File: src/rtl/fp_sqrt_iter.sv
// rtl/fp_sqrt_iter.sv - iterative IEEE-754 square root, one root bit per cycle
//
// Ports:
//   clk      rising-edge clock
//   rst_n    asynchronous active-low reset
//   valid_i  operand valid
//   ready_o  unit can accept an operand (IDLE only)
//   data_i   operand {sign, exp, man}
//   valid_o  result valid (DONE)
//   ready_i  downstream accepts result
//   data_o   result {sign, exp, man}
//   flags_o  {invalid, inexact}, qualified by valid_o
module fp_sqrt_iter #(
    parameter int EXP_W = 8,
    parameter int MAN_W = 23,
    localparam int DATAWIDTH = 1 + EXP_W + MAN_W
) (
    input  logic                 clk,
    input  logic                 rst_n,
    input  logic                 valid_i,
    output logic                 ready_o,
    input  logic [DATAWIDTH-1:0] data_i,
    output logic                 valid_o,
    input  logic                 ready_i,
    output logic [DATAWIDTH-1:0] data_o,
    output logic [1:0]           flags_o
);

    // Q root bits: hidden one, MAN_W mantissa bits, one guard bit
    localparam int Q     = MAN_W + 2;
    localparam int CNT_W = $clog2(Q);

    localparam logic [1:0] IDLE  = 2'd0;
    localparam logic [1:0] CALC  = 2'd1;
    localparam logic [1:0] ROUND = 2'd2;
    localparam logic [1:0] DONE  = 2'd3;

    localparam logic signed [EXP_W+1:0] BIAS_S = (EXP_W+2)'(2**(EXP_W-1) - 1);
    localparam logic [DATAWIDTH-1:0] QNAN = {1'b0, {EXP_W{1'b1}}, 1'b1, {(MAN_W-1){1'b0}}};

    logic [1:0]       state;
    logic [CNT_W-1:0] cnt;
    logic [2*Q-1:0]   rad;
    logic [Q+2:0]     rem;
    logic [Q-1:0]     root;
    logic [EXP_W-1:0] res_exp;

    assign ready_o = (state == IDLE);
    assign valid_o = (state == DONE);

    // Operand classification; denormals (exp field zero) are treated as zero
    logic             in_sign;
    logic [EXP_W-1:0] in_exp;
    logic [MAN_W-1:0] in_man;
    logic             exp_ones, exp_zero, is_nan, is_inf, is_special;
    logic [DATAWIDTH-1:0] spec_data;
    logic [1:0]       spec_flags;

    assign in_sign  = data_i[DATAWIDTH-1];
    assign in_exp   = data_i[DATAWIDTH-2:MAN_W];
    assign in_man   = data_i[MAN_W-1:0];
    assign exp_ones = &in_exp;
    assign exp_zero = ~|in_exp;
    assign is_nan   = exp_ones & (|in_man);
    assign is_inf   = exp_ones & ~(|in_man);
    assign is_special = exp_ones | exp_zero | in_sign;

    always_comb begin
        spec_data  = QNAN;
        spec_flags = 2'b10;
        if (is_nan) begin
            spec_data  = QNAN;
            spec_flags = 2'b10;
        end else if (exp_zero) begin
            spec_data  = {in_sign, {(DATAWIDTH-1){1'b0}}};
            spec_flags = 2'b00;
        end else if (in_sign) begin
            spec_data  = QNAN;
            spec_flags = 2'b10;
        end else if (is_inf) begin
            spec_data  = {1'b0, {EXP_W{1'b1}}, {MAN_W{1'b0}}};
            spec_flags = 2'b00;
        end
    end

    // The bias is odd, so an even biased exponent means an odd unbiased one
    logic                     e_odd;
    logic signed [EXP_W+1:0]  e_unb, e_adj, e_res;
    logic [Q-1:0]             sig_adj;

    assign e_odd   = ~in_exp[0];
    assign e_unb   = $signed({2'b00, in_exp}) - BIAS_S;
    assign e_adj   = e_unb - $signed({{(EXP_W+1){1'b0}}, e_odd});
    assign e_res   = (e_adj >>> 1) + BIAS_S;
    assign sig_adj = e_odd ? {1'b1, in_man, 1'b0} : {1'b0, 1'b1, in_man};

    // One restoring step: bring down two radicand bits, try subtracting 4*root+1
    logic [Q+2:0] rem_t, trial;
    logic         take;

    assign rem_t = {rem[Q:0], rad[2*Q-1:2*Q-2]};
    assign trial = {1'b0, root, 2'b01};
    assign take  = (rem_t >= trial);

    // Round to nearest even on guard/sticky; a carry out means the root became 2.0
    logic         guard, sticky, round_up;
    logic [MAN_W:0] man_sum;

    assign guard    = root[0];
    assign sticky   = |rem;
    assign round_up = guard & (sticky | root[1]);
    assign man_sum  = {1'b0, root[Q-2:1]} + {{MAN_W{1'b0}}, round_up};

    always_ff @(posedge clk or negedge rst_n) begin
        if (!rst_n) begin
            state   <= IDLE;
            cnt     <= '0;
            rad     <= '0;
            rem     <= '0;
            root    <= '0;
            res_exp <= '0;
            data_o  <= '0;
            flags_o <= '0;
        end else begin
            case (state)
                IDLE: begin
                    if (valid_i) begin
                        if (is_special) begin
                            data_o  <= spec_data;
                            flags_o <= spec_flags;
                            state   <= DONE;
                        end else begin
                            rad     <= {sig_adj, {Q{1'b0}}};
                            rem     <= '0;
                            root    <= '0;
                            res_exp <= e_res[EXP_W-1:0];
                            cnt     <= CNT_W'(Q - 1);
                            state   <= CALC;
                        end
                    end
                end
                CALC: begin
                    rad  <= {rad[2*Q-3:0], 2'b00};
                    rem  <= take ? (rem_t - trial) : rem_t;
                    root <= {root[Q-2:0], take};
                    if (cnt == '0) begin
                        state <= ROUND;
                    end else begin
                        cnt <= cnt - 1'b1;
                    end
                end
                ROUND: begin
                    data_o  <= {1'b0, res_exp + {{(EXP_W-1){1'b0}}, man_sum[MAN_W]},
                                man_sum[MAN_W-1:0]};
                    flags_o <= {1'b0, guard | sticky};
                    state   <= DONE;
                end
                default: begin
                    if (ready_i) begin
                        state <= IDLE;
                    end
                end
            endcase
        end
    end

endmodule

File: config.mk
export PLATFORM = ihp-sg13g2
export DESIGN_NAME = fp_sqrt_iter
export DESIGN_NICKNAME = d
export VERILOG_FILES = /design/src/rtl/fp_sqrt_iter.sv
export SDC_FILE = /design/constraint.sdc
export NUM_CORES = 1
export LEC_CHECK = 0
export ABC_AREA = 1
export ABC_CLOCK_PERIOD_IN_PS = 3440
export BUFFER_PORTS_ARGS = -buffer_cell sg13g2_buf_2
export CELL_PAD_IN_SITES_DETAIL_PLACEMENT = 1
export CELL_PAD_IN_SITES_GLOBAL_PLACEMENT = 2
export CORE_MARGIN = 22
export CORE_UTILIZATION = 38
export DETAILED_ROUTE_END_ITERATION = 16
export GPL_TIMING_DRIVEN = 0
export PLACE_DENSITY_LB_ADDON = 0.05
export SLEW_MARGIN = 20
export SYNTH_ARGS = -nofsm -noshare
export SYNTH_HDL_FRONTEND = slang
export SYNTH_SLANG_ARGS = --single-unit
File: constraint.sdc
create_clock -name clk -period 3.44 [get_ports clk]
set_clock_uncertainty 0.15 [all_clocks]
set_input_delay 0.516 -clock clk [delete_from_list [all_inputs] [get_ports clk]]
set_output_delay 0.516 -clock clk [all_outputs]
set_load 0.1 [all_outputs]
==> flow_metrics.env, run 1 <==
export IMPL_run_status="finished with violations"
export IMPL_violations="max-fanout violations"
export IMPL_synthFlopType="dfrbpq_1"
export IMPL_ys_types=29
export IMPL_start_util_pct=38.6
export IMPL_cts_max_level=5
export IMPL_cts_buffers=49
export IMPL_die_h_um=232
export IMPL_syn_inst=984
export IMPL_fin_area_um2=16300
export IMPL_netlist_area_um2=13400
export IMPL_cts_root_buf="buf_8"
export IMPL_wl_per_cell_um=27.3
export IMPL_hpwl_mm=25.2
export IMPL_cts_buffer_depth=3
export IMPL_vias=7048
export IMPL_dpl_cell_area_um2=14500
export IMPL_finalHoldViolCount=0
export IMPL_antenna_found_initial=0
export IMPL_p_per_area_nw_per_um2=535
export IMPL_path_max_fanout=6
export IMPL_fp_dieW_um=232
export IMPL_cp_arrival_ps=3320
export IMPL_routabilityCongestion=0.523
export IMPL_io_buffers=71
export IMPL_finalMaxSlewViolations=0
export IMPL_clk_latency_ps=370
export IMPL_worstMarginPinSlew_ps=392
export IMPL_row_count=49
export IMPL_fin_nets=1235
export IMPL_vdd_drop_max_mv=4.48
export IMPL_power_total_w=0.00873
export IMPL_cts_tree="done"
export IMPL_cp_start_kind="flop"
export IMPL_antenna_left=0
export IMPL_min_path_type="flop to flop"
export IMPL_num_io_pins=72
export IMPL_grt_remaining_overflow=0
export IMPL_layout_drive_gt1_share_pct=12.9
export IMPL_crit_type="flop to flop"
export IMPL_drc=0
export IMPL_fin_crit_ps=3220
export IMPL_grt_max_degree=17
export IMPL_core_um2=34800
export IMPL_setup_viol=0
export IMPL_n_antenna_cell=0
export IMPL_p_leak_nw=1130
export IMPL_drt_pre_antenna_iters=4
export IMPL_critPathRequiredTime_ps=3540
export IMPL_fmax_mhz=311
export IMPL_die_area_um2=53800
export IMPL_cts_sinks=127
export IMPL_holdPathStages=2
export IMPL_wl_mm=32.7
export IMPL_vias_per_cell=5.88
export IMPL_syn2layout_area_growth_pct=21.4
export IMPL_grt_pass1_wl_mm=51.0
export IMPL_fillers=2508
export IMPL_rr_worst_depth=27
export IMPL_grt_pass1_vias=7642
export IMPL_end_kind="flop"
export IMPL_drv_fanout=1
export IMPL_postSynthAreaPerCell_um2=13.6
export IMPL_syn_num_nets=1020
export IMPL_slew_headroom_pct=84.4
export IMPL_clkTransAtPathRegs_ps=20
export IMPL_ys_seq_area_share_pct=46.3
export IMPL_final_util_pct=46.9
export IMPL_hold_buffers=0
export IMPL_ys_ff_latch=127
export IMPL_drv_cap=0
export IMPL_period_share_pct=93.6
export IMPL_tap_cells=0
export IMPL_synth_warnings=1
export IMPL_grtUsageTotal_pct=8.07
export IMPL_rsz0062_at_grt="yes"
export IMPL_drt_initial_drc_count=222
cell usage in the layout (no fill, tap or decap), drive strengths merged, types with 2 or more instances in the layout:
cell type  netlist  routed
buf             52     265
nand2          215     215
dfrbpq         127     127
o21ai          124     124
inv            116     117
nor2            81      81
nand3           57      57
a21oi           54      54
nor2b           39      39
nand2b          28      28
a221oi          22      22
xnor2           19      19
nor4            11      11
nand4            8       8
a21o             8       8
nor3             7       7
a22oi            6       6
xor2             5       5
and3             2       2
metal layers:
metal	GRT usage [%]	vias to the layer above	wire length, um
Metal5	0	-	0
Metal4	0	0	174
Metal3	13.0	35	14500
Metal2	20.0	3252	18100
Metal1	-	3761	-
final timing paths:
check / startpoint / end / slack, ps
min in group asynchronous: rst_n / root[20] / 490
setup / recovery: root[1] / data_o[30] / 220
hold / removal: data_o[6] / data_o[6] / 130
setup reg to reg: root[1] / data_o[30] / 220
hold reg to reg: data_o[6] / data_o[6] / 130
max in group asynchronous: rst_n / rem[2] / 1940
what timing repair did:
action,in CTS,in global routing
pin swaps,2,14
setup buffers,3,32
endpoints found under the setup margin,17,32
hold endpoints to repair,0,0
resized for setup,1,11
worst max-delay path, cell delays in order, from the launching register on:
cell      delay, ps
dfrbpq_1        180
buf_8            80
nand3_1         160
nor2_2          140
nand4_1         180
nor2_2          140
nand3_1         150
nand2b_2        170
nor2_2           90
nand4_1         120
buf_2           120
nor2_2          100
nand4_1         180
inv_2            50
nand2_2          70
nor2_2           60
nand3_1         120
nor2_2          100
nand2_2          80
nor2_2           90
nand2_2          80
nor2_2           70
nand2_2          70
nor2_2          100
nand2_2          70
nand2b_2         30
nand3_1          80
a21oi_2          60
layout make-up:
type,count,area (um2),share of cell area (%)
sequential,127,6220,38.2
multi-input combinational,689,6130,37.6
clock buffer,49,1500,9.23
timing repair buffer,164,1340,8.24
inverter,116,639,3.92
buffer,52,452,2.77
clock inverter,1,5.44,0.0334
cell usage after synthesis (5+ instances only):
cell type | instances | area share [%]
nor4_1 | 11 | 0.89
inv_1 | 113 | 4.6
a221oi_1 | 22 | 2.4
o21ai_1 | 124 | 8.4
dfrbpq_1 | 127 | 46
nor2_1 | 72 | 3.9
nand3_1 | 57 | 3.9
nor2b_1 | 39 | 2.6
nand2_1 | 210 | 11
nand2b_1 | 26 | 1.8
nand2_2 | 5 | 0.41
a21o_1 | 8 | 0.76
a22oi_1 | 6 | 0.48
a21oi_1 | 53 | 3.6
xnor2_1 | 19 | 2.1
nor3_1 | 7 | 0.47
nand4_1 | 8 | 0.65
nor2_2 | 9 | 0.73
xor2_1 | 5 | 0.54
buf_1 | 47 | 2.5
metrics by stage:
stage               hold slack (ps)  setup TNS, ps  worst slack, ps  std cells
floorplan                       118              0              585        984
global placement                127           -117            -68.9       1055
detailed placement              130           -299             -127       1113
CTS                             137              0             18.7       1166
global route                    152           -423             -113       1198
finish                          132              0              220       1198
report_power, final:
group / switching (W) / total, W / internal, W
Sequential: 0.000259 / 0.00318 / 0.00292
Clock: 0.000574 / 0.00195 / 0.00138
Combinational: 0.00242 / 0.00360 / 0.00118
Total: 0.00325 / 0.00873 / 0.00548
flip-flops by register name (all words and copies together) (netlist names):
signal and cells:
root 25, rad 25, flags_o 2, rem 28, data_o 32, res_exp 8, state 2, cnt 5
kinds of logic after synthesis:
group | share of synthesized area [%]
xor gates and xnor gates | 2.59
DFF | 46.3
AOI/OAI and AO/OA | 15.7
buffers and inverters | 8.09
and+or+nand+nor | 27.3
(Power assumes the default switching activity.)
==> run 2: changes to the inputs <==
- ABC_CLOCK_PERIOD_IN_PS: 3440 -> 4000
- CORE_UTILIZATION: 38 -> 41
- SKIP_LAST_GASP: not set -> 1
- clock period: 3.44 -> 4 ns (I/O delays scaled with it)
==> run 2 against run 1 <==
Compared with the run above:
- count of clock-buffer cells in the layout is the same
- core utilization grew 3.1 points
- wire length down 4.5%
- critical path depth unchanged
- first-iteration DRC count is 9.5% lower
- the flow still finishes with violations (max-fanout violations)
- combinational power shrank 16%
- clock power shrank 14%
- die area is 6.0% lower
- final area fell by 1.7%
- non-clock buffer count is 32 lower
- critical path type unchanged
==> flow_metrics.env, run 2 (same netlist as run 1, synthesis figures left out) <==
export IMPL_antenna_found_initial=0
export IMPL_num_io_pins=72
export IMPL_worstMarginPinSlew_ps=381
export IMPL_final_util_pct=50.0
export IMPL_slew_headroom_pct=84.8
export IMPL_layout_common_cells="nand2_1, dfrbpq_1, o21ai_1, inv_1, buf_1"
export IMPL_critPathRequiredTime_ps=4090
export IMPL_grt_pass1_wl_mm=49.5
export IMPL_dp_cells=1113
export IMPL_largest_reg_flops=32
export IMPL_grt_max_degree=17
export IMPL_die_h_um=225
export IMPL_antenna_left=0
export IMPL_wl_per_cell_um=26.8
export IMPL_clk_latency_ps=370
export IMPL_grtUsagemetal2_pct=20.5
export IMPL_hpwl_mm=24.6
export IMPL_tap_cells=0
export IMPL_cp_arrival_ps=3650
export IMPL_slowest_stage="nand4_1"
export IMPL_tns_ps=0
export IMPL_vdd_drop_max_mv=8.88
export IMPL_p_per_area_nw_per_um2=463
export IMPL_violations="max-fanout violations"
export IMPL_regMostFlops="data_o"
export IMPL_busiest_layer="Metal2"
export IMPL_globalRoutemetal4Util_pct=0
export IMPL_drt_initial_drc_count=201
export IMPL_fin_crit_ps=3560
export IMPL_crit_type="flop to flop"
export IMPL_fin_nets=1203
export IMPL_die_area_um2=50600
export IMPL_rsz0062_at_grt="no"
export IMPL_final_common_cell="nand2_1"
export IMPL_grtUsagemetal3_pct=13.6
export IMPL_cts_resized_gates=0
export IMPL_grt_remaining_overflow=0
export IMPL_cts_setup_buffers=0
export IMPL_cts_buffers=49
export IMPL_hold_buffers=0
export IMPL_n_antenna_cell=0
export IMPL_vias_per_cell=5.97
export IMPL_routabilityCongestion=0.519
export IMPL_min_path_type="flop to flop"
export IMPL_setup_viol=0
export IMPL_finalMaxSlewViolations=0
export IMPL_grtUsageTotal_pct=8.35
export IMPL_pre_cts_ws_ps=387
export IMPL_fp_dieW_um=225
export IMPL_fin_area_um2=16000
export IMPL_p_leak_nw=976
export IMPL_run_status="finished with violations"
export IMPL_path_max_fanout=6
export IMPL_cts_buffer_depth=3
export IMPL_drv_cap=0
export IMPL_cts_tree="done"
export IMPL_setup_ws_ps=437
export IMPL_drv_fanout=1
export IMPL_cts_sinks=127
export IMPL_core_um2=32100
export IMPL_finalHoldViolCount=0
export IMPL_io_buffers=71
export IMPL_vias=6963
export IMPL_start_util_pct=41.9
export IMPL_reg_top3="data_o: 32 flops, rem: 28 flops"
export IMPL_clkTransAtPathRegs_ps=20
export IMPL_stdcell_count=1166
export IMPL_syn2layout_area_growth_pct=19.3
export IMPL_cpPeakStageDelay_ps=240
export IMPL_cts_root_buf="buf_8"
export IMPL_path_common_cell="nor2_2"
export IMPL_end_kind="flop"
export IMPL_drc=0
export IMPL_row_count=47
export IMPL_cts_max_level=5
export IMPL_drt_pre_antenna_iters=4
export IMPL_critical_path_top_delay_family="simple AND/OR/NAND/NOR gates"
export IMPL_period_share_pct=89.1
export IMPL_fmax_mhz=281
export IMPL_grt_pass1_vias=7633
export IMPL_cp_start_kind="flop"
export IMPL_wl_mm=31.3
export IMPL_layout_drive_gt1_share_pct=12.5
export IMPL_dpl_cell_area_um2=14500
export IMPL_critPathBufInv=3
run 2: changes by cell type in the layout (fill, tap and decap cells not counted), sizes merged:
cell / delta
buf: -32
run 2: final timing paths:
path / end / from / slack, ps / depth (start not counted)
min in group asynchronous: root[9] / rst_n / 490 / 2
worst min-delay path: data_o[6] / data_o[6] / 130 / 2
worst max-delay path: data_o[30] / root[1] / 440 / 27
worst min register to register: data_o[6] / data_o[6] / 130 / 2
worst max register to register: data_o[30] / root[1] / 440 / 27
max in group asynchronous: root[15] / rst_n / 2590 / 4
run 2: per-stage QoR:
| step | total power, W | hold slack, ps |
|---|---|---|
| finish | 0.00742 | 133 |
| global route | 0.00792 | 150 |
| CTS | 0.00748 | 138 |
| detailed placement | 0.00579 | 131 |
| global placement | 0.00563 | 126 |
| floorplan | 0.00489 | 118 |
run 2: worst min-delay path, stage by stage (launching register included):
cell and delay (ps):
dfrbpq_1 170, nand2_1 40, o21ai_1 40
run 2: per-layer routing:
metal	up-vias	wire (um)	share of wire (%)
Metal4	0	208	0.67
Metal1	3692	-	-
Metal2	3220	16900	54
Metal3	51	14200	45
Metal5	-	0	0
run 2: report_power, final:
group	internal (W)	total [W]	switching (W)
clock	0.00118	0.00167	0.000486
combinational	0.000973	0.00301	0.00204
sequential	0.00251	0.00274	0.000227
run 2: layout make-up:
type	instances	area [um2]
clock buffers	49	1500
plain buffers	52	450
multi-input cells	689	6120
inverters	116	637
clock inverters	1	5.44
repair buffers	132	1090
fillers	2324	16000
flip-flops and latches	127	6220
==> run 3: changes to the inputs <==
- CORE_UTILIZATION: 41 -> 40
==> run 3 against run 2 <==
Compared with the run above:
- the run still ends with max-fanout violations unresolved
- sequential power about the same
- worst hold slack improved by 3.5 ps
- critical endpoint unchanged
- critical path type unchanged
- final cell count increased by 0.17%
- total power about the same
- largest cell class unchanged
- clock power about the same
- die area increased by 2.0%
- via count decreased by 0.32%
==> flow_metrics.env, run 3 (same netlist as run 1, synthesis figures left out) <==
export IMPL_drv_cap=0
export IMPL_wl_per_cell_um=27.1
export IMPL_grt_pass1_wl_mm=49.7
export IMPL_dr_wl_metal3_mm=14.0
export IMPL_grt_max_degree=17
export IMPL_period_share_pct=88.1
export IMPL_end_kind="flop"
export IMPL_crit_start="root[1]"
export IMPL_r2r_end="data_o[30]"
export IMPL_dr_wl_metal4_um=319
export IMPL_vias=6941
export IMPL_vdd_drop_max_mv=9.57
export IMPL_clk_latency_ps=380
export IMPL_violations="max-fanout violations"
export IMPL_crit_path_end="data_o[30]"
export IMPL_drt_pre_antenna_iters=4
export IMPL_fp_dieW_um=227
export IMPL_cts_resized_gates=0
export IMPL_wl_metal2_mm=17.3
export IMPL_die_area_um2=51600
export IMPL_row_count=48
export IMPL_cts_buffer_depth=3
export IMPL_antenna_left=0
export IMPL_path_common_cell="nor2_2"
export IMPL_drv_fanout=1
export IMPL_grtUsageTotal_pct=8.31
export IMPL_cts_tree="done"
export IMPL_cts_max_level=5
export IMPL_fmax_mhz=284
export IMPL_crit_type="flop to flop"
export IMPL_core_um2=33200
export IMPL_cp_arrival_ps=3620
export IMPL_grt_pass1_vias=7523
export IMPL_regMostFlops="data_o"
export IMPL_clkTransAtPathRegs_ps=20
export IMPL_setup_viol=0
export IMPL_fillers=2374
export IMPL_min_path_type="flop to flop"
export IMPL_run_status="finished with violations"
export IMPL_vias_per_cell=5.94
export IMPL_combPwrFrac_pct=40.5
export IMPL_layout_drive_gt1_share_pct=12.6
export IMPL_n_antenna_cell=0
export IMPL_swShare_pct=37.0
export IMPL_antenna_found_initial=0
export IMPL_layout_common_cells="nand2_1, dfrbpq_1, o21ai_1, inv_1, buf_1"
export IMPL_setup_ws_ps=475
export IMPL_start_util_pct=40.5
export IMPL_finalMaxSlewViolations=0
export IMPL_cpPeakStageDelay_ps=210
export IMPL_largest_reg_flops=32
export IMPL_cp_start_kind="flop"
export IMPL_final_common_cell="nand2_1"
export IMPL_ff_latch_area_um2=6220
export IMPL_cts_buffers=49
export IMPL_drt_initial_drc_count=248
export IMPL_routabilityCongestion=0.523
export IMPL_worstMarginPinSlew_ps=397
export IMPL_seq_power_share_pct=36.9
export IMPL_tap_cells=0
export IMPL_multi_input_area_um2=6120
export IMPL_num_io_pins=72
export IMPL_io_buffers=71
export IMPL_dp_cells=1113
export IMPL_drc=0
export IMPL_rr_startpoint="root[1]"
export IMPL_p_switching_w=0.00275
export IMPL_stdcell_count=1168
export IMPL_fin_nets=1205
export IMPL_slowest_stage="nand4_1"
export IMPL_rr_worst_depth=28
export IMPL_wl_mm=31.7
export IMPL_syn2layout_area_growth_pct=19.5
export IMPL_hpwl_mm=24.8
export IMPL_power_internal_w=0.00467
export IMPL_slew_headroom_pct=84.2
export IMPL_critPathRequiredTime_ps=4090
export IMPL_finalHoldViolCount=0
export IMPL_path_max_fanout=6
export IMPL_grt_remaining_overflow=0
export IMPL_tns_ps=0
export IMPL_rsz0062_at_grt="no"
export IMPL_cts_root_buf="buf_8"
export IMPL_p_per_area_nw_per_um2=462
export IMPL_pre_cts_ws_ps=391
export IMPL_rrSetupSlack_ps=480
export IMPL_clkPwrFrac_pct=22.6
export IMPL_cts_sinks=127
export IMPL_reg_top3="data_o: 32 flops, rem: 28 flops"
export IMPL_die_h_um=227
export IMPL_fin_crit_ps=3520
export IMPL_p_leak_nw=1050
## run 3: cell count changes in the layout (fill, tap and decap cells not counted)
cell	delta
buf_1	+1
buf_2	+1
## run 3: worst min-delay path by stage
stage                    from         to  slack, ps  cells past startpoint
floorplan             rad[46]    rad[46]        120                      2
global placement    data_o[6]  data_o[6]        130                      2
detailed placement  data_o[6]  data_o[6]        130                      2
CTS                 data_o[6]  data_o[6]        140                      2
global route          rad[46]    rad[46]        150                      2
finish              data_o[6]  data_o[6]        140                      2
## run 3: timing repair
item,in CTS,in global routing
setup endpoints to repair,0,3
setup buffers,0,5
hold buffers,0,0
## run 3: power groups by stage
stage	registers, W	clock network (W)	logic [W]
final	0.00274	0.00168	0.00301
after detailed placement	0.00275	0	0.00304
after floorplan	0.00307	0	0.00182
after CTS	0.00274	0.00169	0.00306
after global placement	0.00275	0	0.00288
after global routing	0.00279	0.00175	0.00337
## run 3: final cells by class
class	instances	share of cell area (%)
buffer	52	2.80
clock buffer	49	9.37
clock inverter	1	0.0339
inverter	116	3.97
multi-input combinational	689	38.2
sequential	127	38.8
timing repair buffer	134	6.89
## run 3: layer usage
metal   up-vias  part of all wire [%]  global-route usage [%]
Metal1     3688                     -                       -
Metal2     3217                    55                    20.9
Metal3       36                    44                    13.2
Metal4        0                   1.0                       0
Metal5        -                     0                       0
## run 3: critical path, delay by kind of cell (launching register included)
kind                   cells  cell delay, ps
AND/OR/NAND/NOR           23            2630
AO/OA/AOI/OAI              1              60
flip-flops                 1             190
buffers and inverters      4             350
## run 3: through the flow
| step | hold WS (ps) | instance area, um2 | util, % | power, W |
|---|---|---|---|---|
| finish | 136 | 16000 | 48.4 | 0.00742 |
| global route | 149 | 16000 | 48.4 | 0.00791 |
| CTS | 140 | 16000 | 48.2 | 0.00749 |
| detailed placement | 132 | 14500 | 43.7 | 0.00579 |
| global placement | 129 | 14100 | 42.4 | 0.00563 |
| floorplan | 118 | 13400 | - | 0.00489 |
